**config.mk**
```make
export PLATFORM = ihp-sg13g2
export DESIGN_NAME = fetch_queue
export DESIGN_NICKNAME = d
export VERILOG_FILES = /design/src/rtl/fetch_queue.sv
export SDC_FILE = /design/constraint.sdc
export NUM_CORES = 1
export LEC_CHECK = 0
export ABC_AREA = 1
export BUFFER_PORTS_ARGS = -buffer_cell sg13g2_buf_4
export CELL_PAD_IN_SITES_DETAIL_PLACEMENT = 0
export CELL_PAD_IN_SITES_GLOBAL_PLACEMENT = 2
export CORE_MARGIN = 18
export CORE_UTILIZATION = 39
export CTS_BUF_LIST = sg13g2_buf_4 sg13g2_buf_8 sg13g2_buf_16
export DETAILED_ROUTE_END_ITERATION = 6
export PLACE_DENSITY_LB_ADDON = 0.1
export SLEW_MARGIN = 5
export SYNTH_ARGS = -nofsm -noshare
export SYNTH_HDL_FRONTEND = slang
export SYNTH_SLANG_ARGS = --single-unit
```
**constraint.sdc**
```tcl
create_clock -name clk -period 2.56 [get_ports clk]
set_input_delay 0 -clock clk [delete_from_list [all_inputs] [get_ports clk]]
set_output_delay 0 -clock clk [all_outputs]
set_load 0.02 [all_outputs]
```
**src/rtl/fetch_queue.sv**
```systemverilog
// rtl/fetch_queue.sv - instruction fetch stage: PC, imem addressing and {pc, instr} FIFO to decode
module fetch_queue #(
  parameter int N     = 64,
  parameter int AW    = 6,
  parameter int DEPTH = 4
) (
  input  logic                       clk,
  input  logic                       reset,
  output logic [AW-1:0]              imem_addr,
  input  logic [31:0]                imem_q,
  input  logic                       redirect_valid,
  input  logic [N-1:0]               redirect_pc,
  output logic                       out_valid,
  input  logic                       out_ready,
  output logic [31:0]                out_instr,
  output logic [N-1:0]               out_pc,
  output logic [$clog2(DEPTH):0]     count
);

  localparam int PW = $clog2(DEPTH);
  localparam int CW = PW + 1;

  logic [N-1:0]  pc_q, pc_d;
  logic [PW-1:0] wr_ptr_q, wr_ptr_d;
  logic [PW-1:0] rd_ptr_q, rd_ptr_d;
  logic [CW-1:0] count_q, count_d;

  logic [N-1:0]  pc_mem    [DEPTH];
  logic [31:0]   instr_mem [DEPTH];

  logic pop;
  logic full;
  logic push;

  assign pop  = out_valid & out_ready;
  assign full = (count_q == CW'(DEPTH));
  // A slot freed by decode this cycle can be refilled on the same edge.
  assign push = ~redirect_valid & (~full | pop);

  // imem reads combinationally from the current PC word address.
  assign imem_addr = pc_q[AW+1:2];

  // Head of queue, forced to zero when nothing is held.
  assign out_valid = (count_q != '0);
  assign out_instr = out_valid ? instr_mem[rd_ptr_q] : 32'h0;
  assign out_pc    = out_valid ? pc_mem[rd_ptr_q]    : '0;
  assign count     = count_q;

  // Next-state for PC, pointers and occupancy; redirect overrides everything.
  always_comb begin
    pc_d     = pc_q;
    wr_ptr_d = wr_ptr_q;
    rd_ptr_d = rd_ptr_q;
    count_d  = count_q;
    if (redirect_valid) begin
      pc_d     = redirect_pc & ~N'(3);
      wr_ptr_d = '0;
      rd_ptr_d = '0;
      count_d  = '0;
    end else begin
      if (push) begin
        pc_d     = pc_q + N'(4);
        wr_ptr_d = wr_ptr_q + PW'(1);
      end
      if (pop) begin
        rd_ptr_d = rd_ptr_q + PW'(1);
      end
      case ({push, pop})
        2'b10:   count_d = count_q + CW'(1);
        2'b01:   count_d = count_q - CW'(1);
        default: count_d = count_q;
      endcase
    end
  end

  // Control state register with asynchronous active-low reset.
  always_ff @(posedge clk or negedge reset) begin
    if (!reset) begin
      pc_q     <= '0;
      wr_ptr_q <= '0;
      rd_ptr_q <= '0;
      count_q  <= '0;
    end else begin
      pc_q     <= pc_d;
      wr_ptr_q <= wr_ptr_d;
      rd_ptr_q <= rd_ptr_d;
      count_q  <= count_d;
    end
  end

  // FIFO storage; contents are don't-care when not counted, so no reset needed.
  always_ff @(posedge clk) begin
    if (push) begin
      pc_mem[wr_ptr_q]    <= pc_q;
      instr_mem[wr_ptr_q] <= imem_q;
    end
  end

endmodule

```
==> results of run 1 <==
[cell type report]
class,instances,area (sq um),area share
clock buffer,66,2970,0.0584
sequential,445,21800,0.428
inverter,233,1300,0.0254
timing repair buffer,633,7090,0.139
multi-input combinational,1745,15000,0.295
tie,378,2740,0.0539
[layer usage]
| layer | part of all wire | up-vias | routed length [um] | global-route usage |
|---|---|---|---|---|
| Metal1 | - | 10328 | - | - |
| Metal2 | 0.50 | 8533 | 44000 | 0.200 |
| Metal3 | 0.49 | 139 | 43700 | 0.163 |
| Metal4 | 0.010 | 2 | 908 | 0.000336 |
| Metal5 | 0.00024 | - | 21 | 0 |
[worst max-delay path, stage by stage (launching register included)]
cell and delay (ps):
dfrbpq_2 200, nand2_2 80, nor3_2 130, nand4_1 180, nor3_2 150, nand4_1 120
buf_2 120, nor3_2 100, nand4_1 200, nor3_2 180, nand3_1 150, nor3_2 160
nand3_1 170, nor3_2 170, nand2_2 70, nand2_2 30, nand3_1 80, nand2_2 50
nand2_2 40
[worst max path at each step]
stage,start,end,slack (ps),cells past startpoint
6_report,pc_q[2]$_DFFE_PN0P_,pc_q[57]$_DFFE_PN0P_,60,18
5_1_grt,pc_q[2]$_DFFE_PN0P_,pc_q[60]$_DFFE_PN0P_,-130,17
4_1_cts,pc_q[5]$_DFFE_PN0P_,pc_q[57]$_DFFE_PN0P_,30,18
3_5_place_dp,pc_q[5]$_DFFE_PN0P_,pc_q[57]$_DFFE_PN0P_,-70,17
3_3_place_gp,pc_q[5]$_DFFE_PN0P_,pc_q[57]$_DFFE_PN0P_,60,17
2_1_floorplan,pc_q[2]$_DFFE_PN0P_,pc_q[57]$_DFFE_PN0P_,390,21
[repair_timing]
action,in CTS,in global routing
hold buffers,96,0
resized for setup,0,19
endpoints found under the setup margin,1,20
endpoints found under the hold margin,199,0
pin swaps,2,11
setup buffers,2,26
[state kept, by name, indices dropped and copies added (netlist names)]
name,cells
pc_mem,248
instr_mem,128
pc_q,62
count,3
rd_ptr_q,2
wr_ptr_q,2
[power by group]
| part | internal (W) | switching (W) |
|---|---|---|
| clock | 0.00372 | 0.00207 |
| combinational | 0.00137 | 0.00173 |
| sequential | 0.0116 | 0.000547 |
[per-stage QoR]
step / instances / worst slack [ps] / cell area (sq um) / total power (W)
after global routing: 3500 / -127 / 50900 / 0.0219
after detailed placement: 3310 / -67.5 / 46100 / 0.0152
after global placement: 3310 / 64.9 / 46100 / 0.0152
after CTS: 3474 / 27.1 / 50600 / 0.0212
final: 3500 / 60.9 / 50900 / 0.0210
after floorplan: 3023 / 386 / 42400 / 0.0140
[cell families after synthesis]
family                 count (synthesis)
flip-flops                           445
other                                  2
AND/OR/NAND/NOR                     1032
XOR/XNOR                               6
buffers and inverters                455
AO/OA/AOI/OAI                        707
[cells in the final DEF, fill, tap and decap left out, types with 2 or more instances in the layout]
master         count
nand2_1          548
o21ai_1          491
dfrbpq_1         443
tiehi            376
buf_1            300
inv_1            226
buf_4            204
a21oi_1          202
nand3_1          198
nand2b_1         194
dlygate4sd3_1     96
buf_16            65
nor2_1            31
buf_2             27
nor3_1            16
nand2_2           11
nor3_2            10
a22oi_1           10
nand4_1            8
buf_8              7
xnor2_1            6
nand3b_1           5
inv_4              4
nor4_1             4
a21o_1             3
inv_2              3
nor4_2             2
nor2_2             2
and2_1             2
tielo              2
dfrbpq_2           2
==> impl_results.md, run 1 <==
- Longest Clk Path Bufs: 3
- Vias: 19,002
- Period utilization: 0.976
- Max Slew Vio Count: 0
- DR iter-0 viols: 598
- #FFs+latches synth: 445
- Initial antenna violation count: 1
- Dominant synthesized flop cell: dfrbpq_1
- Main combinational cell family by area after synthesis: simple AND/OR/NAND/NOR gates
- Routed length per instance: 25.3 um
- Max IR drop VDD: 18.0 mV
- CP Class: reg2reg
- Crit. End Element: flop
- Clk sinks: 445
- Setup TNS Final: 0 ps
- Share of the synthesized area in the top cell type: 0.549
- Share of cells above drive strength 1: 0.0966
- Most common cell in the netlist: nand2_1
- RSZ-0062 raised after global routing: true
- Worst r2r src: pc_q[2]$_DFFE_PN0P_
- Final Net Count: 3,601
- Worst slew pin tran: 606 ps
- Die X: 355 um
- Status: completed
- WL final: 88,700 um
- Final worst path period need: 2500 ps
- Global-route wire length before repair: 136,000 um
- Hold_sp: redirect_valid
- FILL cells: 5,971
- Post-synth top cells: nand2_1 (553), o21ai_1 (491), dfrbpq_1 (445)
- CP max FO: 5
- Mux cell area share after synthesis: 0
- Worst skew pair latency: 290 ps
- GRT overflow: 0
- Tap cell count: 0
- Vias per cell: 5.43
- Ant diodes: 0
- Worst hold margin: 110 ps
- Number of distinct library cells after synthesis: 29
- Compound-cell area share of the yosys netlist: 0.162
- Final HPWL DP: 68,700 um
- IO Pins: 206
- Top post-synthesis cells by area: dfrbpq_1 (55%), o21ai_1 (11%), nand2_1 (10%)
- Mapped Avg Cell Area: 15.0 sq um
- CTS tree: done
- Synthesized instance count: 2,647
- # rows: 84
- Max-fanout violation count: 0
- Layout area overhead: 28.2%
- Post-DRT Antenna Nets: 0
- Power Dens Cells: 413 mW/mm^2
- Die ar.: 0.126 sq mm
- CP startpoint kind: flop
- FF-to-FF path depth: 18
- Final setup viols: 0
- PortBufs: 201
- Clk slew on worst S/H paths: 30 ps
- Hold path cells: 4
- Data required time of the worst path: 2740 ps
- Utilization after layout: 0.503
- H-tree depth: 3
- Initial Utilization: 0.392
- Register area share after synthesis: 0.549
- Die H: 355 um
- Final Hold Fails: 0
- Post-synth design cell area: 0.0397 sq mm
- Synth area leader: dfrbpq_1
- Max_cap viols: 0
- Worst R2R Setup Slack: 60 ps
- DRC: 0
- Simple-gate share of the synthesized area: 0.212
- XOR/XNOR share of the synthesized area: 0.00219
- Core box area: 0.101 sq mm
- Pleak: 3430 nW
- GP Congestion: 0.520
- Root Driver: buf_16
- Synth warn: 1
- Max Freq: 0.400 GHz
- Number of global-route vias before repair: 20,063
- Rel. slew slack: 0.758
- Worst r2r dst: pc_q[57]$_DFFE_PN0P_
- WHS Endpoint: pc_q[2]$_DFFE_PN0P_
- CTS Buf Count: 65
- Clock Skew: 8.88 ps
- Crit path DAT: 2680 ps
- Total global-route track usage: 0.0900
- Class of the worst hold path: in2reg
- Largest net degree at the start of global routing: 9
- Drt pass-1 iters: 5
(Power assumes the default switching activity.)
==> run 2, diff against run 1 <==
Settings changed: CORE_ASPECT_RATIO set to 0.5.
==> impl_results.md, run 2 (synthesis gave the netlist of run 1 again) <==
- Status: completed
- Setup TNS Final: 0 ps
- Rel. slew slack: 0.787
- Worst slew pin tran: 534 ps
- Clock Skew: 10.3 ps
- Post-place setup slack: -50.0 ps
- PortBufs: 201
- Biggest regs: pc_mem x248, instr_mem x128, pc_q x62
- Ant diodes: 0
- CTS tree: done
- Worst r2r dst: pc_q[57]$_DFFE_PN0P_
- Max_cap viols: 0
- Max-fanout violation count: 0
- Multi-input logic area: 0.0150 sq mm
- Total global-route track usage: 0.0871
- Class of the worst hold path: in2reg
- Worst path slowest cell: nand3_1
- Worst skew pair latency: 290 ps
- Worst Slack Setup Final: 151 ps
- H-tree depth: 3
- Power Dens Cells: 411 mW/mm^2
- Most frequent cells in the layout: nand2_1 (551), o21ai_1 (491), dfrbpq_1 (441)
- Most common cell after layout, fill and taps aside: nand2_1
- Most flops, register: pc_mem
- Utilization after layout: 0.509
- Max Freq: 0.415 GHz
- Final Net Count: 3,620
- CP Class: reg2reg
- Worst hold margin: 70.4 ps
- Share of cells above drive strength 1: 0.101
- Layout area overhead: 28.9%
- Core box area: 0.101 sq mm
- Final worst path period need: 2410 ps
- Max Slew Vio Count: 0
- Final setup viols: 0
- DRC: 0
- Root Driver: buf_16
- Hold_sp: redirect_pc[57]
- Crit path DAT: 2590 ps
- Pleak: 3370 nW
- Global-route wire length before repair: 134,000 um
- RSZ-0062 raised after global routing: true
- Die X: 487 um
- Hold path cells: 5
- IO Pins: 206
- Number of global-route vias before repair: 19,704
- Die ar.: 0.127 sq mm
- Vias: 18,778
- Initial antenna violation count: 0
- Worst r2r src: pc_q[3]$_DFFE_PN0P_
- Die H: 262 um
- Tap cell count: 0
- DR iter-0 viols: 642
- CP max FO: 4
- Placed cells: 3,324
- Storage element area: 0.0218 sq mm
- Post-DRT Antenna Nets: 0
- FF-to-FF path depth: 18
- FILL cells: 5,923
- WP buf/inv: 1
- Data required time of the worst path: 2740 ps
- Final HPWL DP: 66,700 um
- Cell family with most CP delay: simple AND/OR/NAND/NOR gates
- Worst R2R Setup Slack: 150 ps
- Initial Utilization: 0.395
- Final Hold Fails: 0
- CP startpoint kind: flop
- Largest net degree at the start of global routing: 9
- Max IR drop VDD: 8.62 mV
- GP Congestion: 0.472
- Post-route insts no fill: 3,519
- Clk slew on worst S/H paths: 30 ps
- GRT overflow: 0
- WL final: 87,100 um
- Cells along the critical path: nand2_2, nor3_2, nand4_1, nor3_2, nand4_1, buf_2, nor3_2, nand4_1, nor3_2, nand3_1, nor3_2, nand3_1, nor3_2, nand2_2, nand2_2, nand3_1, nand2_2, nand2_2
- CTS Buf Count: 65
- Drt pass-1 iters: 5
- Routed length per instance: 24.7 um
- CP peak stage delay: 200 ps
- Crit. End Element: flop
- Vias per cell: 5.34
- WHS Endpoint: pc_q[57]$_DFFE_PN0P_
- Clk sinks: 445
- Period utilization: 0.941
- Longest Clk Path Bufs: 3
- Critical path's most frequent cell: nor3_2
- Max reg flops: 248
- # rows: 59
-- run 2: changes by cell type in the layout (fill, tap and decap cells not counted), sizes merged --
cell / delta
dlygate4sd3: -1
buf: +20
-- run 2: metrics by stage --
stage / area, sq um / total power, W
after detailed placement: 46400 / 0.0152
after global routing: 51200 / 0.0220
after global placement: 46400 / 0.0152
after floorplan: 42400 / 0.0140
after CTS: 51000 / 0.0212
final: 51200 / 0.0210
-- run 2: cell type report --
cell class | instances | area share
timing repair buffer | 652 | 0.144
clock buffer | 66 | 0.0581
multi-input combinational | 1745 | 0.293
tie | 378 | 0.0536
inverter | 233 | 0.0251
sequential | 445 | 0.426
-- run 2: timing repair --
action,CTS,global route
setup buffers,19,16
pin swaps,12,18
resized for setup,5,7
setup endpoints to repair,6,63
hold endpoints to repair,196,0
hold buffers,95,0
-- run 2: power by group --
group | total [W] | internal [W] | switching (W)
Clock | 0.00581 | 0.00372 | 0.00209
Sequential | 0.0121 | 0.0116 | 0.000539
Combinational | 0.00309 | 0.00139 | 0.00170
Total | 0.0210 | 0.0167 | 0.00433
-- run 2: per-layer routing --
metal   global-route usage  up-vias  routed length, um
Metal5                   0        -                  0
Metal4                   0        0                808
Metal3               0.146      125              38700
Metal2               0.208     8290              47600
Metal1                   -    10363                  -
-- run 2: worst min-delay path: cells and delay by family --
kind / cells / cell delay [ps]
AO/OA/AOI/OAI: 1 / 120
buffers and inverters: 2 / 120
AND/OR/NAND/NOR: 2 / 100
-- run 2: how the worst max path moves through the flow --
stage                              startpoint  slack [ps]                   end  cells after the start
final                     pc_q[3]$_DFFE_PN0P_         150  pc_q[57]$_DFFE_PN0P_                     18
after detailed placement  pc_q[5]$_DFFE_PN0P_         -50  pc_q[62]$_DFFE_PN0P_                     17
after CTS                 pc_q[2]$_DFFE_PN0P_         -20  pc_q[62]$_DFFE_PN0P_                     17
after global placement    pc_q[5]$_DFFE_PN0P_          30  pc_q[62]$_DFFE_PN0P_                     17
after global routing      pc_q[3]$_DFFE_PN0P_        -110  pc_q[62]$_DFFE_PN0P_                     17
after floorplan           pc_q[2]$_DFFE_PN0P_         390  pc_q[57]$_DFFE_PN0P_                     21
==> run 3, diff against run 2 <==
Settings changed: CORE_UTILIZATION 39 to 40, CTS_BUF_LIST sg13g2_buf_4 sg13g2_buf_8 sg13g2_buf_16 to sg13g2_buf_8, CTS_CLUSTER_SIZE set to 4.
==> impl_results.md, run 3 (synthesis gave the netlist of run 1 again) <==
- Max-fanout violation count: 1
- Net Sw Frac: 0.210
- DRT Metal2 WL: 46,800 um
- Global-route wire length before repair: 135,000 um
- Comb power frac: 0.146
- Layout area overhead: 28.9%
- CP Class: reg2reg
- Max_cap viols: 0
- CP startpoint kind: flop
- Multi-input logic area: 0.0150 sq mm
- Core box area: 0.0976 sq mm
- Clk slew on worst S/H paths: 20 ps
- FILL cells: 5,727
- IO Pins: 206
- Ant diodes: 0
- Storage element area: 0.0218 sq mm
- Status: finished, violations left
- DR iter-0 viols: 752
- PortBufs: 201
- Metal4 Wirelength: 857 um
- Vias per cell: 5.36
- Most common cell after layout, fill and taps aside: nand2_1
- Switching power total: 0.00443 W
- Clk sinks: 445
- Die ar.: 0.125 sq mm
- Max IR drop VDD: 26.1 mV
- Vias: 19,195
- P_int: 0.0167 W
- WL final: 87,400 um
- Post-DP Area: 0.0462 sq mm
- H-tree depth: 4
- Post-DRT Antenna Nets: 0
- RSZ-0062 raised after global routing: true
- Total global-route track usage: 0.0906
- Initial antenna violation count: 0
- GP Congestion: 0.472
- Final HPWL DP: 66,300 um
- Clock Skew: 8.92 ps
- Placed cells: 3,315
- Largest net degree at the start of global routing: 17
- Biggest regs: pc_mem x248, instr_mem x128, pc_q x62
- Overall Power: 0.0211 W
- Final Cell Area: 0.0512 sq mm
- CTS Buf Count: 129
- Worst hold margin: 56.2 ps
- Crit path DAT: 2660 ps
- Power Dens Cells: 412 mW/mm^2
- Drt pass-1 iters: 4
- Final Hold Fails: 0
- Final worst path period need: 2420 ps
- Most frequent cells in the layout: nand2_1 (551), o21ai_1 (491), dfrbpq_1 (442)
- Worst skew pair latency: 370 ps
- Most flops, register: pc_mem
- Pleak: 3180 nW
- Max reg flops: 248
- Failing checks: fanout limit
- Class of the worst hold path: in2reg
- Metal3 WL: 39,800 um
- Share of cells above drive strength 1: 0.115
- DRC: 0
- CTS tree: done
- Data required time of the worst path: 2800 ps
- Final setup viols: 0
- Initial Utilization: 0.407
- Number of global-route vias before repair: 20,243
- Routed length per instance: 24.4 um
- Die X: 482 um
- Period utilization: 0.946
- Final Net Count: 3,682
- GRT overflow: 0
- Clock power frac: 0.278
- Longest Clk Path Bufs: 3
- Seq pwr share: 0.576
- Worst slew pin tran: 529 ps
- Max Slew Vio Count: 0
- Tap cell count: 0
- Max Freq: 0.413 GHz
- Root Driver: buf_8
- Crit. End Element: flop
- CP max FO: 5
- # rows: 58
- Die H: 259 um
- Post-route insts no fill: 3,582
- Rel. slew slack: 0.789
## run 3: cell count changes in the layout (fill, tap and decap cells not counted), sizes merged
cell         before  now
dlygate4sd3      95   97
buf             623  682
inv             233  235
## run 3: path summary, 6_finish.rpt
check                      slack [ps]                         end  cells past startpoint                        from
setup / recovery                  140        pc_q[62]$_DFFE_PN0P_                     18         pc_q[5]$_DFFE_PN0P_
hold / removal                     60         pc_q[5]$_DFFE_PN0P_                      4              redirect_valid
setup reg to reg                  140        pc_q[62]$_DFFE_PN0P_                     18         pc_q[5]$_DFFE_PN0P_
hold reg to reg                   280  instr_mem[0][17]$_DFFE_PP_                      2  instr_mem[0][17]$_DFFE_PP_
max in group asynchronous        1490        count[1]$_DFFE_PN0P_                      5                       reset
min in group asynchronous         230        pc_q[17]$_DFFE_PN0P_                      2                       reset
## run 3: per-layer routing
metal | GRT usage | vias to the layer above | share of wire
Metal4 | 0 | 0 | 0.0098
Metal5 | 0 | - | 0
Metal2 | 0.213 | 8548 | 0.54
Metal3 | 0.155 | 146 | 0.46
Metal1 | - | 10501 | -
## run 3: layout make-up
type,instances,area share
tie cells,378,0.0536
inverters,233,0.0252
repair buffers,650,0.142
flip-flops and latches,445,0.426
clock buffers,129,0.0595
multi-input cells,1745,0.293
clock inverters,2,0.000248
## run 3: timing repair
item | 4_1_cts | 5_1_grt
hold buffers | 97 | 0
resized for setup | 5 | 12
hold endpoints to repair | 199 | 0
endpoints found under the setup margin | 13 | 25
setup buffers | 32 | 14
pin swaps | 10 | 16
## run 3: power by group through the flow
stage          Clock [W]  Sequential [W]  Combinational [W]
2_1_floorplan          0          0.0120            0.00196
3_3_place_gp           0          0.0122            0.00297
6_report         0.00586          0.0121            0.00308
4_1_cts          0.00592          0.0122            0.00313
5_1_grt          0.00624          0.0123            0.00350
3_5_place_dp           0          0.0122            0.00301
## run 3: through the flow
step	utilization	TNS (ps)	setup slack [ps]
floorplan	-	0	386
global placement	0.473	-43.3	-18.8
detailed placement	0.473	-385	-95.8
CTS	0.523	0	3.56
global route	0.525	-352	-80.4
finish	0.525	0	139
## run 3: worst max-delay path: stages, from the launching register on
cell and delay (ps):
dfrbpq_2 200, inv_4 40, nor3_2 110, nand4_1 100, buf_2 110, nor3_2 110
nand4_1 140, buf_2 130, nor3_2 90, nand4_1 170, nor3_2 160, nand4_1 180
nor3_2 180, nand3_1 170, nor3_2 180, nand2_1 90, nand2_1 40, nand3_1 70
nand2_1 40
